File: config.mk
export PLATFORM = asap7
export DESIGN_NAME = regfile_writer
export DESIGN_NICKNAME = d
export VERILOG_FILES = /design/src/rtl/regfile_writer.sv
export SDC_FILE = /design/constraint.sdc
export NUM_CORES = 1
export LEC_CHECK = 0
export ABC_CLOCK_PERIOD_IN_PS = 1180
export BUFFER_PORTS_ARGS = -buffer_cell BUFx2_ASAP7_75t_R
export CAP_MARGIN = 15
export CORE_MARGIN = 0.5
export CORE_UTILIZATION = 64
export CORNER = WC
export DETAILED_ROUTE_END_ITERATION = 12
export GPL_ROUTABILITY_DRIVEN = 0
export MAX_ROUTING_LAYER = M5
export PLACE_DENSITY = 0.88
export SETUP_SLACK_MARGIN = 15.0
export SYNTH_ARGS = -nofsm -noshare
export SYNTH_HDL_FRONTEND = slang
export SYNTH_SLANG_ARGS = --single-unit
File: constraint.sdc
# times in ps, capacitances in fF
create_clock -name clk -period 1180 [get_ports clk]
set_clock_uncertainty 15 [all_clocks]
set_input_delay 118 -clock clk [delete_from_list [all_inputs] [get_ports clk]]
set_output_delay 118 -clock clk [all_outputs]
set_load 2 [all_outputs]
File: src/rtl/regfile_writer.sv
`default_nettype none
// ============================================================================
// Module  : regfile_writer
// Brief   : Register-file clear sequencer plus writeback queue with read
//           forwarding of queued (not yet written) results.
// Revision: 1.0 - initial release
// ============================================================================
module regfile_writer #(
    parameter int DATA_WIDTH = 32,
    parameter int SEL_WIDTH  = 5,
    parameter int DEPTH      = 4
) (
    input  logic                         clk,
    input  logic                         rst_n,

    input  logic                         wb_valid,
    output logic                         wb_ready,
    input  logic [SEL_WIDTH-1:0]         wb_addr,
    input  logic [DATA_WIDTH-1:0]        wb_data,

    input  logic                         wr_stall,
    output logic                         RegWrite,
    output logic [SEL_WIDTH-1:0]         write_address,
    output logic [DATA_WIDTH-1:0]        write_data,

    input  logic [SEL_WIDTH-1:0]         read_sel_1,
    input  logic [SEL_WIDTH-1:0]         read_sel_2,
    input  logic [DATA_WIDTH-1:0]        rf_read_data_1,
    input  logic [DATA_WIDTH-1:0]        rf_read_data_2,
    output logic [DATA_WIDTH-1:0]        read_data_1,
    output logic [DATA_WIDTH-1:0]        read_data_2,

    output logic                         init_done,
    output logic [$clog2(DEPTH+1)-1:0]   pending
);

    localparam int c_PTR_W = $clog2(DEPTH);
    localparam int c_CNT_W = $clog2(DEPTH + 1);

    localparam logic [0:0] c_ST_INIT = 1'b0;
    localparam logic [0:0] c_ST_RUN  = 1'b1;

    // ------------------------------------------------------------------
    // State
    // ------------------------------------------------------------------
    logic [0:0]             r_state;
    logic [SEL_WIDTH-1:0]   r_clr_cnt;
    logic [c_PTR_W-1:0]     r_head;
    logic [c_PTR_W-1:0]     r_tail;
    logic [c_CNT_W-1:0]     r_count;

    logic [SEL_WIDTH-1:0]   r_q_addr [DEPTH];
    logic [DATA_WIDTH-1:0]  r_q_data [DEPTH];

    // ------------------------------------------------------------------
    // Control
    // ------------------------------------------------------------------
    logic                   w_init;
    logic                   w_run;
    logic                   w_full;
    logic                   w_empty;
    logic                   w_push;
    logic                   w_we;
    logic                   w_pop;
    logic                   w_clr_last;

    // rst_n gates the outputs so they fall the moment reset is asserted
    assign w_init     = rst_n && (r_state == c_ST_INIT);
    assign w_run      = rst_n && (r_state == c_ST_RUN);
    assign w_full     = (r_count == c_CNT_W'(DEPTH));
    assign w_empty    = (r_count == '0);
    assign w_clr_last = (r_clr_cnt == {SEL_WIDTH{1'b1}});

    assign wb_ready   = w_run && !w_full;
    assign w_push     = wb_valid && wb_ready && (wb_addr != '0);
    assign w_we       = !wr_stall && (w_init || (w_run && !w_empty));
    assign w_pop      = w_run && w_we;

    assign init_done  = w_run;
    assign pending    = r_count;

    // ------------------------------------------------------------------
    // Write port
    // ------------------------------------------------------------------
    always_comb begin
        RegWrite      = w_we;
        write_address = '0;
        write_data    = '0;
        if (w_we) begin
            if (w_init) begin
                write_address = r_clr_cnt;
            end else begin
                write_address = r_q_addr[r_head];
                write_data    = r_q_data[r_head];
            end
        end
    end

    // ------------------------------------------------------------------
    // Sequencing: clear counter, pointers and occupancy
    // ------------------------------------------------------------------
    always_ff @(posedge clk or negedge rst_n) begin
        if (!rst_n) begin
            r_state   <= c_ST_INIT;
            r_clr_cnt <= '0;
            r_head    <= '0;
            r_tail    <= '0;
            r_count   <= '0;
        end else begin
            case (r_state)
                c_ST_INIT: begin
                    if (!wr_stall) begin
                        r_clr_cnt <= r_clr_cnt + 1'b1;
                        if (w_clr_last) begin
                            r_state <= c_ST_RUN;
                        end
                    end
                end
                c_ST_RUN: begin
                    if (w_push) begin
                        r_tail <= r_tail + 1'b1;
                    end
                    if (w_pop) begin
                        r_head <= r_head + 1'b1;
                    end
                    case ({w_push, w_pop})
                        2'b10:   r_count <= r_count + 1'b1;
                        2'b01:   r_count <= r_count - 1'b1;
                        default: r_count <= r_count;
                    endcase
                end
                default: begin
                    r_state <= c_ST_INIT;
                end
            endcase
        end
    end

    // Payload storage is unreset; r_count alone decides which slots are live
    always_ff @(posedge clk) begin
        if (w_push) begin
            r_q_addr[r_tail] <= wb_addr;
            r_q_data[r_tail] <= wb_data;
        end
    end

    // ------------------------------------------------------------------
    // Forwarding: slot gi holds the gi-th oldest entry
    // ------------------------------------------------------------------
    logic [c_PTR_W-1:0]     w_slot_idx  [DEPTH];
    logic [DEPTH-1:0]       w_slot_live;

    for (genvar gi = 0; gi < DEPTH; gi++) begin : g_slot
        assign w_slot_idx[gi]  = r_head + c_PTR_W'(gi);
        assign w_slot_live[gi] = (c_CNT_W'(gi) < r_count);
    end

    logic                   w_hit_1;
    logic                   w_hit_2;
    logic [DATA_WIDTH-1:0]  w_fwd_1;
    logic [DATA_WIDTH-1:0]  w_fwd_2;

    // Scan oldest to youngest so the youngest match is the one that sticks
    always_comb begin
        w_hit_1 = 1'b0;
        w_hit_2 = 1'b0;
        w_fwd_1 = '0;
        w_fwd_2 = '0;
        for (int i = 0; i < DEPTH; i++) begin
            if (w_slot_live[i] && (r_q_addr[w_slot_idx[i]] == read_sel_1)) begin
                w_hit_1 = 1'b1;
                w_fwd_1 = r_q_data[w_slot_idx[i]];
            end
            if (w_slot_live[i] && (r_q_addr[w_slot_idx[i]] == read_sel_2)) begin
                w_hit_2 = 1'b1;
                w_fwd_2 = r_q_data[w_slot_idx[i]];
            end
        end
    end

    always_comb begin
        read_data_1 = '0;
        read_data_2 = '0;
        if (w_run) begin
            read_data_1 = ((read_sel_1 != '0) && w_hit_1) ? w_fwd_1 : rf_read_data_1;
            read_data_2 = ((read_sel_2 != '0) && w_hit_2) ? w_fwd_2 : rf_read_data_2;
        end
    end

endmodule
`default_nettype wire

Word level (Yosys, flattened, before mapping)
Memory sizes are Yosys's and may differ from the RTL's.
Cells that the tools add are included.

word-level totals
  memory bits (writable) = 148
  logic and storage cells = 93
  output and inout port bits = 107
  register bits = 13
  bits of input ports = 115
  memories kept = 2

memory list
  memory    words  bits a word  read ports  clocked after memory_dff  write ports  RTL line  source
  r_q_data  4      32           4           0                         1            53        logic [DATA_WIDTH-1:0] r_q_data [DEPTH];
  r_q_addr  4      5            4           0                         1            52        logic [SEL_WIDTH-1:0] r_q_addr [DEPTH];

cells by class
  reductions and logical operators = 31
  multiplexer cells = 30
  bitwise logic cells = 2
  $lt $le $gt $ge = 4
  $add $sub $neg = 7
  equal/unequal tests = 12

operator list
  cell                   number
  $mux W32               14
  $eq A5 B5 Y1           8
  $logic_and A1 B1 Y1    18
  $reduce_bool A5 Y1     3
  $mux W1                13
  $mux W5                2
  $reduce_and A2 Y1      4
  $lt A1 B3 Y1 const A   2
  $lt A2 B3 Y1 const A   2
  $pmux W3 S2            1
  $add A5 B1 Y5 const B  1
  $eq A5 B5 Y1 const B   1
  $add A2 B1 Y2 const B  2
  $add A2 B2 Y2 const B  2
  $add A3 B1 Y3 const B  1
  $eq A3 B3 Y1 const B   1
  $logic_not A1 Y1       3
  $logic_not A3 Y1       1
  $sub A3 B1 Y3 const B  1
  $eq A2 B1 Y1 const B   1
  $eq A2 B2 Y1 const B   1
  $not A1 Y1             2
  $reduce_bool A2 Y1     1
  $logic_or A1 B1 Y1     1

Depth between registers and ports, before layout
Gate-level depths: netlist of the first run.
An unclocked memory read counts as a cell.

  word-level depth = 10
  depth in mapped cells = 13

Worst setup path before layout of the first run
Ideal clock, no wire load.

  kind = input port to output port
  from = input port read_sel_1[1]
  to = output port read_data_1[10]
  setup slack = 395.1 ps
  required time = 1047.0 ps
  stages = 12
  arrival time = 651.9 ps
  buffers on the path = 3
  path through = BUFx2 > INVx1 > AND2x2 > OA211x2 > OR4x1 > OR5x1 > AND4x1 > AO21x1 > AND2x2 > BUFx2 > AO32x1 > BUFx2

on the way
  longest elaborated chain between the ends = 9
  elaborated cells between the ends (all ways) = 20

ends and longest elaborated chain
  what                  RTL line  source
  start: declaration    26        input logic [SEL_WIDTH-1:0] read_sel_1,
  $eq A5 B5 Y1          170       if (w_slot_live[i] && (r_q_addr[w_slot_idx[i]] == read_sel_1)) begin
  $logic_and A1 B1 Y1   170
  $mux W1 (4 in a row)  170
  $logic_and A1 B1 Y1   185       read_data_1 = ((read_sel_1 != '0) && w_hit_1) ? w_fwd_1 : rf_read_data_1;
  $mux W32 *            185
  $mux W32 *            184       if (w_run) begin
  end: declaration      30        output logic [DATA_WIDTH-1:0] read_data_1,

Every way passes the cells marked *; elsewhere a longest branch is shown, timed or not.

Worst setup path in the final report of the first run
  from = register r_head[0]
  to = output port read_data_2[15]

on the way
  longest elaborated chain between the ends = 10
  elaborated cells between the ends (all ways) = 24

ends and longest elaborated chain
  what                                                        RTL line  source
  start: declaration                                          48        logic [c_PTR_W-1:0] r_head;
  start signal: assignment                                    124       r_head <= r_head + 1'b1;
  $add A2 B1 Y2 / $mem_v2 Z4 W5 (equally long branches)       -
  $mem_v2 Z4 W5 / $eq A5 B5 Y1 (equally long branches)        -
  $eq A5 B5 Y1 / $logic_and A1 B1 Y1 (equally long branches)  174       if (w_slot_live[i] && (r_q_addr[w_slot_idx[i]] == read_sel_2)) begin
  $logic_and A1 B1 Y1 / $mux W1 (equally long branches)       174
  $mux W1 (3 in a row)                                        174
  $logic_and A1 B1 Y1                                         186       read_data_2 = ((read_sel_2 != '0) && w_hit_2) ? w_fwd_2 : rf_read_data_2;
  $mux W32 *                                                  186
  $mux W32 *                                                  184
  end: declaration                                            31        output logic [DATA_WIDTH-1:0] read_data_2,

Marked as above.

==> flow_metrics.py, run 1 <==
metrics = {
    "run_status": {
        "status": "finished, final reports clean",
    },
    "synthesis": {
        "synthFlopType": "DFFHQNx1",
        "synth_cell_type_count": 40,
        "synth-async-reset-ratio": 0.08075,
        "synth_common_cells": "294 x AO21x1, 221 x NAND2x1, 193 x NOR2x1",
        "yosys_register_bits": 161,
        "synth_top_area_cell": "DFFHQNx1",
        "yosysMostFrequentCell": "AO21x1",
        "ys_seq_area_frac": 0.2208,
        "synth_top_cell_area_share": 0.1981,
        "syn_inst": 1993,
        "synth.cell_area_sq_um": 217.8,
        "synth.area.top_cells": "DFFHQNx1 20%, AO21x1 12%, NAND2x1 8.9%",
        "syn_avg_cell_area_sq_um": 0.1093,
        "ys_warn_count": 1,
    },
    "place": {
        "dp_cells": 2151,
        "port-buffer-count": 221,
        "dp_hpwl_microns": 3846,
    },
    "worst_setup_path": {
        "endpoint_kind": "output pin",
        "cp-start-kind": "flop",
        "cp.required_ps": 1047,
        "worstPathArrival_ps": 995,
        "cp_max_fo": 94,
        "worstSetupPathType": "flop to output pin",
    },
    "clock_network": {
        "numCtsBuffers": 17,
        "clock_latency_ps": 124,
        "tritoncts": "built",
        "clk_path_buf_depth": 2,
        "clock-sinks": 161,
        "clockRootBuffer": "BUFx4",
        "cts_max_level": 4,
        "clk_pin_slew_worst_paths_ps": 24,
    },
    "pwr": {
        "ir_drop_v": 0.002675,
        "leakage_nw": 2660,
        "switching_share": 0.4485,
        "total_power_mw": 1.467,
        "p_comb_frac": 0.707,
        "pwr-share-seq": 0.214,
        "power.density_mw_per_mm2": 6414,
        "p_int_mw": 0.8063,
        "p_clk_frac": 0.079,
        "p_switching_mw": 0.6579,
    },
    "sta": {
        "fin_crit_sh": 0.9559,
        "hold_viol_final": 0,
        "rsz0062_at_grt": "false",
        "max_clock_freq_ghz": 0.8866,
        "fin_tns_setup_ps": 0,
        "finalMaxSlewViolations": 0,
        "max-slew-margin-rel": 0.04804,
        "tightest_slew_ps": 304.6,
        "finalCriticalPeriod_ps": 1128,
        "setup_viol_count_final": 0,
    },
    "global_route": {
        "grt_remaining_overflow": 0,
        "grt.total_usage": 0.2027,
        "grt_pass1_wl_microns": 7773,
        "grt_pass1_vias": 15140,
        "grt_max_degree": 127,
    },
    "route": {
        "final_antenna_net_count": 0,
        "drtIter0Drc": 598,
        "drcViolationCount": 0,
        "route.vias.total": 17940,
        "viasPerCell": 8.212,
        "post_drt_wl_per_cell_microns": 2.312,
        "first_pass_iters": 4,
        "totalWireLength_microns": 5051,
    },
    "die": {
        "pin_count": 222,
        "start_util": 0.6462,
        "dieWidth_microns": 19.45,
        "core_area_sq_um": 337.1,
        "fp-row-count": 68,
        "die_h_microns": 19.45,
        "dieArea_sq_um": 378.2,
    },
    "cells_and_area": {
        "seq_area_sq_um": 48.08,
        "final_nets": 2151,
        "drive_gt1_frac": 0.3704,
        "area_growth_pct": 4.993,
        "final_cell_count_no_fill": 2185,
        "antennaDiodeCount": 0,
        "multi_input_area_sq_um": 145.5,
        "nFillCells": 1705,
    },
    "flow_run": {
        "drv_cap": 0,
    },
    "worst_hold_path": {
        "holdCritPathClass": "primary input to asynchronous set/reset pin",
    },
}
-- per-layer routing --
| metal | vias to the layer above | routed length [microns] | track usage |
|---|---|---|---|
| M7 | - | 0 | - |
| M6 | 0 | 0 | - |
| M5 | 0 | 99 | 0.02452 |
| M4 | 140 | 977 | 0.07092 |
| M3 | 1587 | 2089 | 0.2582 |
| M2 | 9404 | 1885 | 0.4175 |
| M1 | 6813 | - | - |
-- sequential cells by signal (all words and copies together), names as in the netlist --
name and flops:
r_q_data 128, r_q_addr 20, r_clr_cnt 5, pending 3, r_head 2, r_tail 2, r_state 1
-- per-stage QoR --
stage                 util  hold WS, ps  setup slack, ps  area (sq um)
finish              0.6784        7.124            52.03         228.7
detailed placement  0.6606        76.70            157.3         222.7
global placement    0.6606        75.39            175.0         222.7
CTS                 0.6776        5.284            22.93         228.4
floorplan                -        71.55            395.1         218.3
global route        0.6784        3.060            24.84         228.7
-- repair_timing --
item                                    in CTS  in global routing
endpoints found under the setup margin       0                 61
hold buffers                                 1                  0
gates resized for setup                      0                  5
endpoints found under the hold margin       13                  0
setup buffers                                0                  0
-- layout make-up --
cell class                 count  share of cell area
inverter                     136             0.02652
timing repair buffer         248             0.08237
tie                           13            0.002486
clock buffer                  21             0.01894
tap                          136             0.01734
sequential                   161              0.2103
clock inverter                11            0.005802
multi-input combinational   1459              0.6363
-- power groups by stage --
stage / combinational (mW) / clock, mW / sequential (mW)
after detailed placement: 1.01 / 0 / 0.316
after floorplan: 0.917 / 0 / 0.307
after global routing: 1.07 / 0.120 / 0.317
after global placement: 0.995 / 0 / 0.315
final: 1.04 / 0.116 / 0.313
after CTS: 1.02 / 0.117 / 0.312
-- cells by family after synthesis --
| family | Yosys count | synth area share |
|---|---|---|
| other | 1 | 0.0002008 |
| DFF | 161 | 0.2208 |
| xor gates and xnor gates | 38 | 0.02805 |
| AOI/OAI and AO/OA | 769 | 0.3743 |
| and+or+nand+nor | 651 | 0.2647 |
| buffers and inverters | 373 | 0.1119 |
-- worst max-delay path: stages, from the launching register on --
cell and delay [ps]:
DFFASRHQNx1 123, BUFx8 104, NAND2x1 46, OA211x2 75, OR2x2 44, XNOR2x1 30, OA211x2 59, AND3x1 30
OR4x2 139, NAND2x2 90, OA211x2 63, BUFx2 33
-- cell usage in the layout (no fill, tap or decap), types with 5 or more instances in the layout --
| master | netlist | routed |
|---|---|---|
| AO32x1 | 31 | 31 |
| OR2x2 | 39 | 39 |
| AND2x2 | 144 | 144 |
| AO221x1 | 36 | 36 |
| DFFHQNx1 | 148 | 148 |
| INVx1 | 135 | 134 |
| NOR2x1 | 193 | 192 |
| AOI21x1 | 68 | 68 |
| OR3x1 | 18 | 18 |
| BUFx10 | 0 | 19 |
| OAI22x1 | 31 | 31 |
| OA21x2 | 144 | 144 |
| BUFx2 | 191 | 232 |
| OA211x2 | 105 | 105 |
| XNOR2x2 | 30 | 30 |
| DFFASRHQNx1 | 13 | 13 |
| NAND2x1 | 221 | 221 |
| XOR2x2 | 7 | 7 |
| OR4x1 | 5 | 5 |
| TIEHIx1 | 1 | 13 |
| AO21x1 | 294 | 294 |
| BUFx3 | 37 | 6 |
| BUFx5 | 2 | 5 |
| AND3x1 | 15 | 15 |
| OAI21x1 | 49 | 49 |
-- worst paths after layout --
check                                 start              end  slack (ps)  cells after the start
worst max-delay path              r_head[0]  read_data_2[15]          52                     11
worst min-delay path                  rst_n     r_clr_cnt[2]           7                      2
worst max register to register      r_state  r_q_data[2][16]         387                      8
worst min register to register      r_state          r_state          77                      1
max in group asynchronous             rst_n        r_head[0]        1100                      2
min in group clk                wb_data[22]  r_q_data[3][22]          16                      2
(Power assumes the default switching activity.)
==> run 2, diff against run 1 <==
- ABC_AREA: default -> 1
- CORE_UTILIZATION: 64 -> 65
- PLACE_DENSITY: 0.88 -> default
- PLACE_DENSITY_LB_ADDON: default -> 0.3
==> flow_metrics.py, run 2 <==
metrics = {
    "run_status": {
        "status": "finished, final reports clean",
    },
    "route": {
        "post_drt_wl_per_cell_microns": 2.317,
        "viasPerCell": 7.789,
        "drcViolationCount": 0,
        "route.vias.total": 19980,
        "drtIter0Drc": 288,
        "totalWireLength_microns": 5943,
        "final_antenna_net_count": 0,
        "first_pass_iters": 4,
    },
    "synthesis": {
        "synth.area.top_cells": "NOR2x1 18%, DFFHQNx1 17%, AO21x1 11%",
        "syn_inst": 2305,
        "synth-simple-area-share": 0.4191,
        "synth_common_cells": "523 x NOR2x1, 315 x AO21x1, 280 x AND2x2",
        "synth-compound-area-share": 0.3038,
        "syn_avg_cell_area_sq_um": 0.1094,
        "synth_top_area_cell": "NOR2x1",
        "ys_seq_area_frac": 0.1907,
        "yosysMostFrequentCell": "NOR2x1",
        "synth_xor_area_frac": 0.01145,
        "ys_warn_count": 1,
        "synth.cell_area_sq_um": 252.1,
        "synthFlopType": "DFFHQNx1",
        "synth_fa_ha_area_frac": 0,
        "synth_top_cell_area_share": 0.1815,
        "synth_cell_type_count": 41,
        "yosys_register_bits": 161,
        "synth_comb_area_leader": "simple AND/OR/NAND/NOR gates",
        "synth-async-reset-ratio": 0.08075,
    },
    "clock_network": {
        "tritoncts": "built",
        "clk_pin_slew_worst_paths_ps": 28,
        "clock-sinks": 161,
        "clock_latency_ps": 130,
        "clk_path_buf_depth": 2,
        "clockRootBuffer": "BUFx4",
        "numCtsBuffers": 17,
        "cts_max_level": 4,
    },
    "die": {
        "fp-row-count": 72,
        "dieArea_sq_um": 428.3,
        "die_h_microns": 20.70,
        "dieWidth_microns": 20.70,
        "core_area_sq_um": 381.1,
        "start_util": 0.6617,
        "pin_count": 222,
    },
    "cells_and_area": {
        "final_cell_mix": "523 x NOR2x1, 315 x AO21x1, 280 x AND2x2",
        "regMostFlops": "r_q_data",
        "final_nets": 2523,
        "post-route-util": 0.7010,
        "final_common_cell": "NOR2x1",
        "area_growth_pct": 5.950,
        "largest_register_ffs": 128,
        "antennaDiodeCount": 0,
        "reg_top3": "r_q_data x128, r_q_addr x20, r_clr_cnt x5",
        "drive_gt1_frac": 0.2825,
    },
    "sta": {
        "fin_crit_sh": 0.9596,
        "fin_tns_setup_ps": 0,
        "hold_viol_final": 0,
        "max_clock_freq_ghz": 0.8831,
        "finalCriticalPeriod_ps": 1132,
        "max-slew-margin-rel": 0.08670,
        "rsz0062_at_grt": "false",
        "tightest_slew_ps": 292.3,
        "setup_viol_count_final": 0,
        "finalMaxSlewViolations": 0,
    },
    "pwr": {
        "ir_drop_v": 0.004455,
        "p_clk_frac": 0.081,
        "p_int_mw": 0.7531,
        "power.density_mw_per_mm2": 5677,
        "p_comb_frac": 0.717,
        "pwr-share-seq": 0.202,
        "p_switching_mw": 0.7600,
        "switching_share": 0.5012,
        "leakage_nw": 3393,
    },
    "worst_setup_path": {
        "worstSetupPathType": "flop to output pin",
        "cp_cell_sequence": "BUFx4f, AOI21x1, NOR2x1, AOI211x1, NAND3x2, OAI21x1, OAI21x1, BUFx2, NOR2x1, NAND2x1, AOI21x1, BUFx2",
        "endpoint_kind": "output pin",
        "slowest_stage": "DFFASRHQNx1",
        "cp_top_family": "buffers and inverters",
        "cp.required_ps": 1047,
        "worst-path-buf-inv": 3,
        "worst_path_largest_cell_delay_ps": 162,
        "cp-start-kind": "flop",
        "cp_max_fo": 34,
        "worstPathArrival_ps": 999,
    },
    "global_route": {
        "grt.total_usage": 0.2169,
        "grt_remaining_overflow": 0,
        "grt_pass1_vias": 18480,
        "grt_max_degree": 102,
        "grt_pass1_wl_microns": 9278,
    },
    "place": {
        "port-buffer-count": 221,
        "dp_hpwl_microns": 4026,
    },
    "worst_hold_path": {
        "holdCritPathClass": "primary input to flop",
    },
    "flow_run": {
        "drv_cap": 0,
    },
}
[run 2: changes by cell type after synthesis, sizes merged, moves of 31 or more]
cell	change
AND2	+137
AO221	-36
AO32	-31
AOI21	+83
BUF	-48
INV	-72
NAND3	+68
NOR2	+333
OA21	-76
OA211	-99
OAI21	+146
OAI22	-31
OR2	-38
[run 2: worst paths after layout]
check | endpoint | cells past startpoint | startpoint | slack [ps]
worst min register to register | r_q_data[3][12] | 2 | r_q_data[3][12] | 86
worst max-delay path | read_data_2[10] | 12 | r_head[1] | 48
worst max register to register | r_q_data[1][22] | 8 | r_state | 389
worst min-delay path | r_q_data[2][2] | 2 | wb_data[2] | 10
max in group asynchronous | r_tail[1] | 2 | rst_n | 1095
min in group asynchronous | r_clr_cnt[4] | 2 | rst_n | 10
[run 2: area by class of cell]
class	instances	area [sq um]
repair buffers	259	19.84
inverters	64	3.120
fillers	2120	113.9
clock inverters	7	0.9185
multi-input cells	1892	185.5
well taps	144	4.199
flip-flops and latches	161	48.08
tie cells	13	0.5686
clock buffers	25	4.899
[run 2: through the flow]
stage	cell area (sq um)	power (mW)	hold slack, ps	cells	setup slack [ps]
detailed placement	260.5	1.382	85.24	2528	117.6
CTS	266.4	1.503	7.916	2561	25.54
global route	267.1	1.569	2.708	2565	20.51
floorplan	252.7	1.280	74.75	2317	475.4
global placement	260.5	1.365	85.15	2528	135.4
finish	267.1	1.517	9.858	2565	47.63
[run 2: worst reg2reg max path, delay by kind of cell, from the launching register on]
kind / cells / stage delay [ps]
AO/OA/AOI/OAI: 2 / 121
flip-flops: 1 / 128
AND/OR/NAND/NOR: 4 / 281
buffers and inverters: 2 / 223
[run 2: cell families (layout without fill, tap and decap cells)]
kind of cell | after synthesis | in the layout
xor gates and xnor gates | 18 | 20
other | 1 | 13
and+or+nand+nor | 1130 | 1130
AOI/OAI and AO/OA | 742 | 742
buffers and inverters | 253 | 355
DFF | 161 | 161
[run 2: power by group through the flow]
| stage | Clock (mW) | Sequential [mW] | Combinational [mW] |
|---|---|---|---|
| global route | 0.127 | 0.311 | 1.13 |
| CTS | 0.123 | 0.305 | 1.08 |
| floorplan | 0 | 0.299 | 0.981 |
| global placement | 0 | 0.307 | 1.06 |
| detailed placement | 0 | 0.309 | 1.07 |
| finish | 0.123 | 0.306 | 1.09 |
[run 2: repair_timing]
| item | in CTS | in global routing |
|---|---|---|
| endpoints found under the hold margin | 13 | 0 |
| hold buffers | 1 | 0 |
| setup buffers | 0 | 2 |
| gates resized for setup | 2 | 6 |
| gates cloned | 0 | 2 |
| setup endpoints to repair | 64 | 64 |
| pin swaps | 0 | 2 |
[run 2: metal layers]
layer	routed length (microns)	global-route usage
M7	0	-
M6	0	-
M5	170	0.03522
M4	780	0.03395
M3	2952	0.3533
M2	2039	0.3850
==> run 3, diff against run 2 <==
- MAX_ROUTING_LAYER: M5 -> default
==> flow_metrics.py, run 3 (synthesized netlist as in run 2, its figures left out) <==
metrics = {
    "place": {
        "dp_hpwl_microns": 4033,
        "post-place-ws_ps": 139.8,
        "port-buffer-count": 221,
        "dp_cells": 2528,
    },
    "route": {
        "post_drt_wl_per_cell_microns": 2.342,
        "route.vias.total": 20170,
        "first_pass_iters": 4,
        "viasPerCell": 7.840,
        "drtIter0Drc": 302,
        "drcViolationCount": 0,
        "totalWireLength_microns": 6025,
        "final_antenna_net_count": 0,
    },
    "pwr": {
        "leakage_nw": 3405,
        "power.density_mw_per_mm2": 5704,
        "total_power_mw": 1.528,
        "ir_drop_v": 0.003778,
    },
    "die": {
        "pin_count": 222,
        "start_util": 0.6617,
        "fp-row-count": 72,
        "die_h_microns": 20.70,
        "dieWidth_microns": 20.70,
        "core_area_sq_um": 381.1,
        "dieArea_sq_um": 428.3,
    },
    "worst_setup_path": {
        "worstSetupPathType": "flop to output pin",
        "cp.required_ps": 1047,
        "cp-start-kind": "flop",
        "worstPathArrival_ps": 993,
        "endpoint_kind": "output pin",
        "cp_max_fo": 86,
    },
    "cells_and_area": {
        "final_cell_count_no_fill": 2573,
        "final_common_cell": "NOR2x1",
        "final_cell_mix": "523 x NOR2x1, 315 x AO21x1, 280 x AND2x2",
        "regMostFlops": "r_q_data",
        "area_growth_pct": 6.257,
        "drive_gt1_frac": 0.2849,
        "antennaDiodeCount": 0,
        "largest_register_ffs": 128,
        "post-route-util": 0.7031,
        "final_nets": 2531,
        "reg_top3": "r_q_data x128, r_q_addr x20, r_clr_cnt x5",
    },
    "sta": {
        "tightest_slew_ps": 291.7,
        "finalMaxSlewViolations": 0,
        "finalCriticalPeriod_ps": 1126,
        "max_clock_freq_ghz": 0.8879,
        "hold_viol_final": 0,
        "fin_tns_setup_ps": 0,
        "setup_viol_count_final": 0,
        "final.setup.worst_slack_ps": 53.68,
        "rsz0062_at_grt": "false",
        "fin_crit_sh": 0.9545,
        "max-slew-margin-rel": 0.08830,
    },
    "global_route": {
        "grt_pass1_wl_microns": 9336,
        "grt_max_degree": 97,
        "grt.total_usage": 0.1681,
        "grt_remaining_overflow": 0,
        "grt_pass1_vias": 18520,
    },
    "clock_network": {
        "clock_latency_ps": 129,
        "tritoncts": "built",
        "cts_max_level": 4,
        "clockRootBuffer": "BUFx4",
        "numCtsBuffers": 17,
        "clock-sinks": 161,
        "clk_pin_slew_worst_paths_ps": 26,
        "clk_path_buf_depth": 2,
    },
    "worst_hold_path": {
        "holdCritPathClass": "primary input to flop",
    },
    "run_status": {
        "status": "finished, final reports clean",
    },
    "flow_run": {
        "drv_cap": 0,
    },
}
## run 3: changes by cell type in the layout (fill, tap and decap cells not counted), moves of 2 or more
cell	before	now
BUFx10	17	19
BUFx5	6	8
INVx3	5	7
BUFx2	238	244
BUFx3	12	9
INVx5	5	2
## run 3: report_power, final
part / switching (mW) / internal [mW] / total, mW
Sequential: 0.0619 / 0.242 / 0.305
Clock: 0.0524 / 0.0726 / 0.125
Combinational: 0.651 / 0.445 / 1.10
## run 3: layout make-up
type                            count  area (sq um)
Clock buffer                       25         5.074
Clock inverter                      7        0.8748
Fill cell                        2131         113.2
Inverter                           64         3.120
Multi-Input combinational cell   1892         185.5
Sequential cell                   161         48.08
Tap cell                          144         4.199
Tie cell                           13        0.5686
Timing Repair Buffer              267         20.48
## run 3: path summary, 6_finish.rpt
path,start,to,slack (ps),cells after the start
worst max-delay path,r_head[0],read_data_1[11],54,16
worst min-delay path,wb_data[13],r_q_data[2][13],11,2
worst max register to register,r_state,r_q_data[1][16],379,8
worst min register to register,r_q_data[3][4],r_q_data[3][4],87,2
max in group asynchronous,rst_n,pending[2],1091,2
min in group asynchronous,rst_n,r_clr_cnt[4],13,2
## run 3: layer usage
metal  GRT usage  routed length (microns)  vias to the layer above
M7             0                        0                        -
M6             0                        0                        0
M5       0.03607                      164                        2
M4       0.04038                      857                      169
M3        0.3529                     3014                     1514
M2        0.3847                     1987                    10760
M1             -                        -                     7727
## run 3: repair_timing
| action | 4_1_cts | 5_1_grt |
|---|---|---|
| gates resized for setup | 1 | 6 |
| pin swaps | 0 | 2 |
| setup endpoints to repair | 45 | 64 |
| endpoints found under the hold margin | 13 | 0 |
| hold buffers | 1 | 0 |
| setup buffers | 0 | 10 |
| cloned | 0 | 2 |
## run 3: worst max-delay path, cell delays in order (launching register included)
cell         delay, ps
DFFASRHQNx1        128
BUFx10              90
NAND2x1             46
OAI21x1             34
NAND2x1             39
AOI21x1             22
NOR2x1              31
NOR3x1              39
BUFx2               77
INVx1               30
OAI21x1             20
OAI21x1             25
BUFx5               82
NOR2x1              48
NAND2x1             35
AOI21x1             17
BUFx2               42
## run 3: through the flow
step,hold slack (ps),area (sq um)
2_1_floorplan,74.75,252.7
3_3_place_gp,85.15,260.4
3_5_place_dp,85.34,260.4
4_1_cts,7.301,266.5
5_1_grt,3.513,267.9
6_report,11.36,267.9
